$ cat src/rtl/booth_r4_seq_multiplier_if.sv
// Start/busy/done handshake bundle for the sequential radix-4 Booth multiplier.
// The control unit drives the master side and the multiplier implements the slave side.
interface booth_r4_seq_multiplier_if #(
  parameter int WIDTH = 32
);
  logic               start;
  logic               is_signed;
  logic [WIDTH-1:0]   Mplr;
  logic [WIDTH-1:0]   Mcnd;
  logic               busy;
  logic               done;
  logic [2*WIDTH-1:0] Y;

  modport master (
    output start, is_signed, Mplr, Mcnd,
    input  busy, done, Y
  );

  modport slave (
    input  start, is_signed, Mplr, Mcnd,
    output busy, done, Y
  );
endinterface

$ cat src/rtl/booth_r4_seq_multiplier.sv
// Multi-cycle radix-4 Booth multiplier that retires two multiplier bits per clock.
// Signed and unsigned operands are supported; Y holds its value until the next completion.
module booth_r4_seq_multiplier #(
  parameter int WIDTH = 32
) (
  input  logic                        clk,
  input  logic                        reset_n,
  booth_r4_seq_multiplier_if.slave    bus
);
  localparam int ITER = WIDTH / 2 + 1;
  localparam int EXTW = WIDTH + 2;
  localparam int ACCW = 2 * WIDTH + 4;
  localparam int CNTW = $clog2(ITER + 1);

  typedef enum logic [1:0] {
    S_IDLE,
    S_RUN,
    S_DONE
  } state_t;

  state_t             state_q;
  logic [EXTW-1:0]    mplr_q;
  logic               prev_q;
  logic [ACCW-1:0]    mcnd_q;
  logic [ACCW-1:0]    acc_q;
  logic [CNTW-1:0]    cnt_q;
  logic               busy_q;
  logic               done_q;
  logic [2*WIDTH-1:0] y_q;

  logic [2:0]         triplet;
  logic [ACCW-1:0]    mcnd_x2;
  logic [ACCW-1:0]    addend_d;
  logic [ACCW-1:0]    acc_d;
  logic [EXTW-1:0]    mplr_ext;
  logic [ACCW-1:0]    mcnd_ext;
  logic               mplr_sign;
  logic               mcnd_sign;

  // Two guard bits make the top Booth triplet see the true sign (or zero) of the operand.
  assign mplr_sign = bus.is_signed & bus.Mplr[WIDTH-1];
  assign mcnd_sign = bus.is_signed & bus.Mcnd[WIDTH-1];
  assign mplr_ext  = {{2{mplr_sign}}, bus.Mplr};
  assign mcnd_ext  = {{(ACCW-WIDTH){mcnd_sign}}, bus.Mcnd};

  assign triplet = {mplr_q[1:0], prev_q};
  assign mcnd_x2 = {mcnd_q[ACCW-2:0], 1'b0};

  always_comb begin
    addend_d = '0;
    case (triplet)
      3'b001, 3'b010: addend_d = mcnd_q;
      3'b011:         addend_d = mcnd_x2;
      3'b100:         addend_d = -mcnd_x2;
      3'b101, 3'b110: addend_d = -mcnd_q;
      default:        addend_d = '0;
    endcase
  end

  assign acc_d = acc_q + addend_d;

  always_ff @(posedge clk or negedge reset_n) begin
    if (!reset_n) begin
      state_q <= S_IDLE;
      mplr_q  <= '0;
      prev_q  <= 1'b0;
      mcnd_q  <= '0;
      acc_q   <= '0;
      cnt_q   <= '0;
      busy_q  <= 1'b0;
      done_q  <= 1'b0;
      y_q     <= '0;
    end else begin
      case (state_q)
        S_IDLE, S_DONE: begin
          done_q <= 1'b0;
          if (bus.start) begin
            mplr_q  <= mplr_ext;
            prev_q  <= 1'b0;
            mcnd_q  <= mcnd_ext;
            acc_q   <= '0;
            cnt_q   <= CNTW'(ITER);
            busy_q  <= 1'b1;
            state_q <= S_RUN;
          end else begin
            state_q <= S_IDLE;
          end
        end
        S_RUN: begin
          // Shifting the multiplicand left by two each step applies the 4^i weight.
          acc_q  <= acc_d;
          mplr_q <= {2'b00, mplr_q[EXTW-1:2]};
          prev_q <= mplr_q[1];
          mcnd_q <= {mcnd_q[ACCW-3:0], 2'b00};
          cnt_q  <= cnt_q - CNTW'(1);
          if (cnt_q == CNTW'(1)) begin
            y_q     <= acc_d[2*WIDTH-1:0];
            done_q  <= 1'b1;
            busy_q  <= 1'b0;
            state_q <= S_DONE;
          end
        end
        default: begin
          state_q <= S_IDLE;
          busy_q  <= 1'b0;
          done_q  <= 1'b0;
        end
      endcase
    end
  end

  assign bus.busy = busy_q;
  assign bus.done = done_q;
  assign bus.Y    = y_q;
endmodule

$ cat src/flat_wrapper.sv
// flat-port wrapper written by rule: the top's interface ports become plain ports
module booth_r4_seq_multiplier_flat 
#(
  parameter int WIDTH = 32
)
  (clk, reset_n, bus_start, bus_is_signed, bus_Mplr, bus_Mcnd, bus_busy, bus_done, bus_Y);
  booth_r4_seq_multiplier_if #(.WIDTH(WIDTH)) bus_i ();
  input  logic clk;
  input  logic reset_n;
  input wire logic [$bits(bus_i.start)-1:0] bus_start;
  input wire logic [$bits(bus_i.is_signed)-1:0] bus_is_signed;
  input wire logic [$bits(bus_i.Mplr)-1:0] bus_Mplr;
  input wire logic [$bits(bus_i.Mcnd)-1:0] bus_Mcnd;
  output wire logic [$bits(bus_i.busy)-1:0] bus_busy;
  output wire logic [$bits(bus_i.done)-1:0] bus_done;
  output wire logic [$bits(bus_i.Y)-1:0] bus_Y;
  assign bus_i.start = bus_start;
  assign bus_i.is_signed = bus_is_signed;
  assign bus_i.Mplr = bus_Mplr;
  assign bus_i.Mcnd = bus_Mcnd;
  assign bus_busy = bus_i.busy;
  assign bus_done = bus_i.done;
  assign bus_Y = bus_i.Y;
  booth_r4_seq_multiplier #(.WIDTH(WIDTH)) u_core (.clk(clk), .reset_n(reset_n), .bus(bus_i));
endmodule
$ cat config.mk
export PLATFORM = ihp-sg13g2
export DESIGN_NAME = booth_r4_seq_multiplier_flat
export DESIGN_NICKNAME = d
export VERILOG_FILES = /design/src/rtl/booth_r4_seq_multiplier_if.sv /design/src/rtl/booth_r4_seq_multiplier.sv /design/src/flat_wrapper.sv
export SDC_FILE = /design/constraint.sdc
export NUM_CORES = 1
export LEC_CHECK = 0
export ABC_AREA = 1
export BUFFER_PORTS_ARGS = -buffer_cell sg13g2_buf_2
export CORE_MARGIN = 20
export CORE_UTILIZATION = 55
export DETAILED_ROUTE_END_ITERATION = 8
export PLACE_DENSITY = 0.76
export SYNTH_ARGS = -nofsm -noshare
export SYNTH_HDL_FRONTEND = slang
export SYNTH_SLANG_ARGS = --single-unit
$ cat constraint.sdc
create_clock -name clk -period 6.4 [get_ports clk]
set_input_delay 1.28 -clock clk [delete_from_list [all_inputs] [get_ports clk]]
set_output_delay 1.28 -clock clk [all_outputs]
set_load 0.02 [all_outputs]
; Word-level counts from Yosys, hierarchy flattened
; Cells that the tools add are included.
[totals]
reg_bits = 244
out_inout_bits = 66
[classes]
add_sub_neg = 4
n_bitwise = 2
mux = 19
n_reduce_logical = 8
n_eq_ne = 11
[ops]
columns = operator, n
row1 = 68-bit case mux with 2 select lines, 2
row2 = 68-bit case mux with 4 select lines, 1
row3 = 68-bit two-way mux, 2
row4 = 68-bit negator, 2
row5 = 68-bit adder, 1
row6 = 34-bit case mux with 2 select lines, 1
row7 = 34-bit two-way mux, 1
row8 = 5-bit case mux with 2 select lines, 1
row9 = 3-bit == test (second input constant), 3
row10 = 3-bit by 2-bit == test with 1-bit output (second input constant), 2
row11 = 1-bit two-way mux, 6
row12 = 2-bit AND reduction, 3
row13 = 2-bit OR reduction, 3
row14 = 5-bit by 1-bit == test with 1-bit output (second input constant), 1
row15 = 5-bit two-way mux, 1
row16 = 5-bit by 1-bit subtractor with 5-bit output (second input constant), 1
row17 = 1-bit case mux with 2 select lines, 2
row18 = 2-bit case mux with 2 select lines, 1
row19 = 3-bit by 1-bit == test with 1-bit output (second input constant), 1
row20 = 1-bit AND, 2
row21 = 2-bit by 1-bit == test with 1-bit output (second input constant), 1
row22 = 2-bit == test (second input constant), 1
row23 = 2-bit logical NOT, 1
row24 = 2-bit two-way mux, 1
row25 = other kinds (3), 3

; Longest topological paths before layout
; Gate-level depths: netlist (run 1).
[logic_depth]
ltp_word = 5
ltp_mapped = 60
depth_no_buf = 58

; Least setup slack after synthesis (run 1)
; Ideal clock, no wire load.
[synth_timing]
kind = reg2reg
from = reg u_core.mcnd_q[0]
to = reg u_core.acc_q[63]
required_ns = 6.280
n_path_buf = 5
period_less_slack_ns = 4.401
arrival_time_ns = 4.281
path_stages_with_launch = 44
slack_ns = 1.999
cell_sequence = dfrbpq_1 buf_4 nor2_2 nand4_1 buf_4 nor3_2 nand4_1 nor2_2 inv_2 nor3_2 nand4_1 nor2_2 nand2_2 nor2_2 nand2_2 nor2_2 nand2_2 nor2_2 [8 not listed] buf_2 nor3_2 nand4_1 buf_2 nor3_2 nand4_1 nor2_2 nand4_1 xnor2_1 nand2_1 nand3_1 xnor2_1 nor2_2 nand2_2 nand2_1 nand2_2 nand3_1 nand2_1
[synth_between]
elab_chain_len = 4
[synth_lines]
columns = item, line_no
row1 = start: declaration, booth_r4_seq_multiplier.sv:24  ; logic [ACCW-1:0] mcnd_q;
row2 = start signal: assignment, booth_r4_seq_multiplier.sv:80  ; mcnd_q <= mcnd_ext;
row3 = start signal: assignment, booth_r4_seq_multiplier.sv:94  ; mcnd_q <= {mcnd_q[ACCW-3:0], 2'b00};
row4 = 68-bit negator (on tied branches), "booth_r4_seq_multiplier.sv:55, booth_r4_seq_multiplier.sv:54"
row5 = 68-bit case mux with 4 select lines (*), booth_r4_seq_multiplier.sv:51  ; case (triplet)
row6 = 68-bit adder (*), booth_r4_seq_multiplier.sv:60  ; assign acc_d = acc_q + addend_d;
row7 = 68-bit case mux with 2 select lines (*), booth_r4_seq_multiplier.sv:74  ; case (state_q)
row8 = end signal: assignment, booth_r4_seq_multiplier.sv:68  ; acc_q <= '0;
row9 = end signal: assignment, booth_r4_seq_multiplier.sv:81  ; acc_q <= '0;
row10 = end signal: assignment, booth_r4_seq_multiplier.sv:91  ; acc_q <= acc_d;
row11 = end: declaration, booth_r4_seq_multiplier.sv:25  ; logic [ACCW-1:0] acc_q;
; Mark *: on every way between the ends. The rest lies on a longest branch, timed or not.
; A chain may end at the register's enable or synchronous reset.

; Worst setup path in the final report (run 1)
; Ends and elaborated chain as after synthesis.

==> results.cfg, run 1 <==
[cts]
cts_max_level = 3
root_buffer = buf_8
tritoncts = done
insertion_delay_ps = 300
holdBufCountCts = 0
post-cts-setup-buffer-count = 0
cts.sinks = 234
cts_buffers = 39
clk_path_buf_depth = 3
cts.clk_slew.worst_paths_ps = 30
cts_resized = 0

[detailed_routing]
drt_wl_total_um = 53500
metal2Wirelength_um = 28100
drcViolationCount = 0
viasPerCell = 6.18
dr.pass1.iters = 4
wl_per_cell_um = 24.1
route.vias.total = 13700
wl_metal3_um = 23400
drt-initial-drc-count = 857
dr_wl_metal4_um = 2000
antenna_left = 0

[worst_setup_path]
rr_startpoint = u_core.mcnd_q[0]
cp.arrival_ps = 5710
regToRegSetupSlack_ps = 870
critPathRequiredTime_ps = 6580
startpoint = u_core.mcnd_q[0]
rr_worst_depth = 39
critical_path.max_stage_delay_ps = 280
start_kind = register
crit_top_cell = nor2_2
cp_max_fo = 6
cp_slowest_cell = nor3_2
worstSetupPathType = reg -> reg
cp-end-kind = register

[sta]
setup_viol = 0
finalSetupTns_ps = 0
relSlewSlack_pct = 82.9
holdWs_ps = 283
drv_fanout = 0
tightest_slew_ps = 429
slew_violations = 0
period_needed_ps = 5530
fmax_mhz = 181
finClkSkew_ps = 14.5
finalHoldViolCount = 0
rsz0062_at_grt = false
layout_worst_path_cycle_share_pct = 86.4

[finish]
drive_gt1_share_pct = 9.17
multi_input_area_um2 = 13300
fin_nets = 2291
ff_latch_area_um2 = 11500
antenna_cells = 0
area_growth_pct = 10.8
fill_cells = 2587

[floorplan]
taps = 0
rows = 58
ios = 134
die_x_um = 262
start_util_pct = 55.7
core_area_um2 = 48600
die_h_um = 262
die-area_um2 = 68600

[synth]
syn_inst = 2040
synth-xor-area-share_pct = 5.68
synth_area_leaders = dfrbpq_1 (42%), nand2_1 (13%), o21ai_1 (5.1%)
synth_area_um2 = 27100
yosysWarningCount = 1
synth_comb_area_leader = simple AND/OR/NAND/NOR gates
synth.largest_area_cell = dfrbpq_1
synth_compound_area_share_pct = 12.7
syn_area_per_cell_um2 = 13.3
yosysMostFrequentCell = nand2_1
syn_nets = 2108
synth_commonest_cells = nand2_1 (495), dfrbpq_1 (234), inv_1 (213)
ys_seq_area_share_pct = 42.3
synthSimpleGateAreaFrac_pct = 29.1
ys_seq_elements = 234
yosys.area.top_type_share_pct = 42.3
synthFlopType = dfrbpq_1
synth_cell_types = 30
synthMuxAreaShare_pct = 1.47

[global_route]
grt.total_usage_pct = 10.1
grt_overflow = 0
grt_pass1_vias = 13500
grt_pass1_wl_um = 85700
grt_max_degree = 9
antenna_found_initial = 0

[flow_run]
drv_cap = 0

[placement]
gp_congestion = 0.535
io_buffers = 133
dp_hpwl_um = 42400

[hold_path]
hold_path_class = reg -> reg
whs_path_depth = 2
worst_hold_startpoint = u_core.bus.Y[45]

[outcome]
status = complete, no violations
[flip-flops by register name, indices dropped and copies added, names as in the netlist]
name,flops
u_core.acc_q,64
u_core.bus.Y,64
u_core.mcnd_q,64
u_core.mplr_q,33
u_core.cnt_q,5
u_core.state_q,2
u_core.bus.busy,1
u_core.prev_q,1
[per-layer routing]
metal / track usage [%] / part of all wire, %
Metal2: 25.4 / 52
Metal3: 16.0 / 44
Metal4: 0.183 / 3.7
Metal5: 0 / 0.019
[final timing paths]
check / endpoint
min reg2reg: u_core.bus.Y[45]
max: u_core.acc_q[63]
max in group asynchronous: u_core.bus.Y[0]
min: u_core.bus.Y[45]
max reg2reg: u_core.acc_q[63]
min in group asynchronous: u_core.acc_q[17]
[cells by family after synthesis]
| logic type | Yosys count |
|---|---|
| simple gates | 978 |
| buf+inv | 373 |
| mux | 22 |
| xor+xnor | 106 |
| compound gates | 327 |
| flops | 234 |
[cell type report]
cell class | instances | share of cell area [%]
multi-input combinational | 1433 | 44.2
inverter | 216 | 3.93
clock buffer | 42 | 5.69
timing repair buffer | 299 | 8.03
sequential | 234 | 38.2
[stage by stage]
step / cells / area [µm²] / util [%] / setup slack [ps]
after floorplan: 2040 / 27100 / - / 2000
after global placement: 2182 / 28300 / 58.2 / 1280
after detailed placement: 2182 / 28300 / 58.2 / 982
after CTS: 2224 / 30000 / 61.8 / 943
after global routing: 2224 / 30000 / 61.8 / 328
final: 2224 / 30000 / 61.8 / 869
[critical path, delay by kind of cell (launching register included)]
family                 cells  cell delay, ps
and+or+nand+nor           38            5140
buffers and inverters      1              50
DFF                        1             210
[layout by cell type (no fill, tap or decap), drive strengths merged, types with 28 or more instances in the layout]
cell type	synthesis	routed
buf	157	341
nor2b	28	28
nand3	113	113
a21oi	66	66
xnor2	76	76
xor2	30	30
nand2b	44	44
a221oi	75	75
nor2	139	139
nor3	90	90
nand2	504	504
a22oi	31	31
inv	216	216
dfrbpq	234	234
o21ai	151	151
Power of run 1 is not shown: default switching activity piles up to over one toggle a cycle in this logic, so the estimate is an artifact.
==> run 2, diff against run 1 <==
- REMOVE_ABC_BUFFERS: default -> 1
==> results.cfg, run 2 (same netlist as run 1, synthesis figures left out) <==
[cts]
cts_buffers = 39
holdBufCountCts = 0
cts.sinks = 234
cts_max_level = 3
clk_path_buf_depth = 3
root_buffer = buf_8
insertion_delay_ps = 300
post-cts-setup-buffer-count = 0
tritoncts = done
cts_resized = 0
cts.clk_slew.worst_paths_ps = 30

[sta]
layout_worst_path_cycle_share_pct = 87.9
finalHoldViolCount = 0
holdWs_ps = 275
drv_fanout = 0
fmax_mhz = 178
setup_viol = 0
tightest_slew_ps = 420
fin_ws_ps = 777
relSlewSlack_pct = 83.2
slew_violations = 0
rsz0062_at_grt = false
finClkSkew_ps = 12.5
period_needed_ps = 5620

[placement]
io_buffers = 133
place_inst = 2176
gp_congestion = 0.511
pre_cts_ws_ps = 903
place_area_um2 = 28300
dp_hpwl_um = 41900

[finish]
antenna_cells = 0
fin_cells = 2218
final_cell_mix = nand2_1 (495), dfrbpq_1 (234), inv_1 (213), buf_1 (160), o21ai_1 (151)
layout_commonest_cell = nand2_1
area_growth_pct = 10.7
fin_nets = 2285
design_area_um2 = 30000
drive_gt1_share_pct = 9.20

[worst_setup_path]
cp.arrival_ps = 5800
cp_max_fo = 6
crit_top_cell = nor2_2
critPathRequiredTime_ps = 6580
cp-end-kind = register
worstSetupPathType = reg -> reg
critical_path.max_stage_delay_ps = 280
cp_slowest_cell = nand4_1
start_kind = register

[hold_path]
hold_path_class = reg -> reg

[detailed_routing]
drt-initial-drc-count = 692
drt_wl_total_um = 52600
route.vias.total = 13800
viasPerCell = 6.21
dr.pass1.iters = 5
antenna_left = 0
drcViolationCount = 0
wl_per_cell_um = 23.7

[floorplan]
die_x_um = 262
ios = 134
die-area_um2 = 68600
die_h_um = 262
start_util_pct = 55.7
taps = 0
rows = 58
core_area_um2 = 48600

[global_route]
grt_pass1_wl_um = 85200
grt_pass1_vias = 13500
antenna_found_initial = 0
grt.total_usage_pct = 10.1
grt_max_degree = 9
grt_overflow = 0

[outcome]
status = complete, no violations

[flow_run]
drv_cap = 0
==> run 2: worst paths after layout <==
check                      cells after the start         startpoint          endpoint  slack, ps
setup / recovery                              38   u_core.mcnd_q[0]  u_core.acc_q[63]        780
hold / removal                                 1  u_core.state_q[0]   u_core.bus.busy        270
setup reg to reg                              38   u_core.mcnd_q[0]  u_core.acc_q[63]        780
hold reg to reg                                1  u_core.state_q[0]   u_core.bus.busy        270
max in group asynchronous                      7            reset_n   u_core.acc_q[2]       3700
min in group asynchronous                      1            reset_n  u_core.bus.Y[31]       1180
==> run 2: critical path: cells and delay by family, from the launching register on <==
family,cells,cell delay [ps]
buf+inv,1,50
simple gates,35,4880
flops,1,210
xor+xnor,2,330
==> run 2: through the flow <==
step | TNS (ps) | utilization (%)
floorplan | -221510 | -
global placement | 0 | 58.2
detailed placement | 0 | 58.2
CTS | 0 | 61.7
global route | 0 | 61.7
finish | 0 | 61.7
==> run 2: area by class of cell <==
cell class | instances | area (µm²)
Sequential cell | 234 | 11500
Inverter | 216 | 1180
Clock buffer | 42 | 1710
Fill cell | 2542 | 18600
Timing Repair Buffer | 293 | 2370
Multi-Input combinational cell | 1433 | 13300
==> run 2: layer usage <==
| metal | global-route usage [%] | wire length (µm) | vias to the layer above |
|---|---|---|---|
| Metal5 | 0 | 12 | - |
| Metal4 | 0.340 | 2150 | 2 |
| Metal3 | 15.1 | 21900 | 388 |
| Metal2 | 26.1 | 28500 | 6172 |
| Metal1 | - | - | 7203 |
Power of run 2 is left out for the same reason.
==> run 3, diff against run 2 <==
- CELL_PAD_IN_SITES_DETAIL_PLACEMENT: default -> 1
- CELL_PAD_IN_SITES_GLOBAL_PLACEMENT: default -> 2
- CORE_UTILIZATION: 55 -> 42
- CTS_BUF_LIST: default -> sg13g2_buf_8
- PLACE_DENSITY: 0.76 -> 0.89
==> results.cfg, run 3 (same netlist as run 1, synthesis figures left out) <==
[global_route]
grt_use_metal2_pct = 22.3
grt_use_metal4_pct = 0.0499
grt_pass1_wl_um = 93200
antenna_found_initial = 0
grt.busiest_layer = Metal2
grt.total_usage_pct = 8.91
grt_overflow = 0
grt_max_degree = 9
grt_pass1_vias = 14400
use_metal3_pct = 14.1

[placement]
dp_hpwl_um = 47200
io_buffers = 133
gp_congestion = 0.507

[worst_setup_path]
cp-end-kind = register
critical_path.max_stage_delay_ps = 310
crit_top_cell = nor2_2
critPathRequiredTime_ps = 6570
worstSetupPathType = reg -> reg
cp_slowest_cell = nand4_1
cp.arrival_ps = 5850
start_kind = register
cp_max_fo = 6

[outcome]
status = complete, no violations

[cts]
post-cts-setup-buffer-count = 0
cts_max_level = 3
tritoncts = done
clk_path_buf_depth = 3
insertion_delay_ps = 290
cts.clk_slew.worst_paths_ps = 30
root_buffer = buf_8
cts_buffers = 39
holdBufCountCts = 0
cts.sinks = 234
cts_resized = 0

[floorplan]
core_area_um2 = 63200
die-area_um2 = 86400
taps = 0
ios = 134
die_h_um = 294
start_util_pct = 42.8
die_x_um = 294
rows = 66

[detailed_routing]
wl_per_cell_um = 26.6
drt_wl_total_um = 59000
drt-initial-drc-count = 574
viasPerCell = 6.10
dr.pass1.iters = 4
antenna_left = 0
drcViolationCount = 0
route.vias.total = 13500

[finish]
fin_nets = 2283
layout_commonest_cell = nand2_1
fill_cells = 4671
finish.utilization_pct = 46.3
final_cell_mix = nand2_1 (495), dfrbpq_1 (234), inv_1 (215), buf_1 (158), o21ai_1 (151)
area_growth_pct = 7.97
antenna_cells = 0
drive_gt1_share_pct = 9.20

[sta]
period_needed_ps = 5680
rsz0062_at_grt = false
relSlewSlack_pct = 81.4
holdWs_ps = 286
finClkSkew_ps = 11.7
slew_violations = 0
layout_worst_path_cycle_share_pct = 88.7
drv_fanout = 0
setup_viol = 0
finalHoldViolCount = 0
fmax_mhz = 176
tightest_slew_ps = 466

[flow_run]
drv_cap = 0

[hold_path]
hold_path_class = reg -> reg
==> run 3: path summary, 6_finish.rpt <==
path	from	to	slack, ps	depth (start not counted)
min	u_core.bus.Y[51]	u_core.bus.Y[51]	290	2
max	u_core.mcnd_q[0]	u_core.acc_q[63]	720	40
min reg2reg	u_core.bus.Y[51]	u_core.bus.Y[51]	290	2
min in group asynchronous	reset_n	u_core.mcnd_q[11]	1300	1
max in group asynchronous	reset_n	u_core.mcnd_q[57]	3710	6
max reg2reg	u_core.mcnd_q[0]	u_core.acc_q[63]	720	40
==> run 3: final cells by class <==
type | instances | area (µm²) | share of cell area [%]
Clock inverter | 3 | 21.8 | 0.0744
Clock buffer | 41 | 967 | 3.31
Multi-Input combinational cell | 1433 | 13300 | 45.3
Timing Repair Buffer | 291 | 2350 | 8.05
Sequential cell | 234 | 11500 | 39.2
Inverter | 216 | 1180 | 4.04
==> run 3: metal layers <==
metal	share of wire, %	wire length, µm	up-vias
Metal1	-	-	7177
Metal2	55	32500	6237
Metal3	44	25700	113
Metal4	1.4	807	0
Metal5	0	0	-
==> run 3: through the flow <==
| stage | instance area, µm² | TNS (ps) | setup WS (ps) | std cells |
|---|---|---|---|---|
| after floorplan | 25900 | -221510 | -1730 | 1883 |
| after global placement | 28300 | 0 | 1070 | 2174 |
| after detailed placement | 28300 | 0 | 759 | 2174 |
| after CTS | 29200 | 0 | 709 | 2218 |
| after global routing | 29200 | 0 | 12.3 | 2218 |
| final | 29200 | 0 | 720 | 2218 |
==> run 3: critical path: cells and delay by family (launching register included) <==
kind,cells,cell delay (ps)
simple gates,38,5130
xor+xnor,1,180
buf+inv,1,50
flops,1,210
Power of run 3 is left out for the same reason.
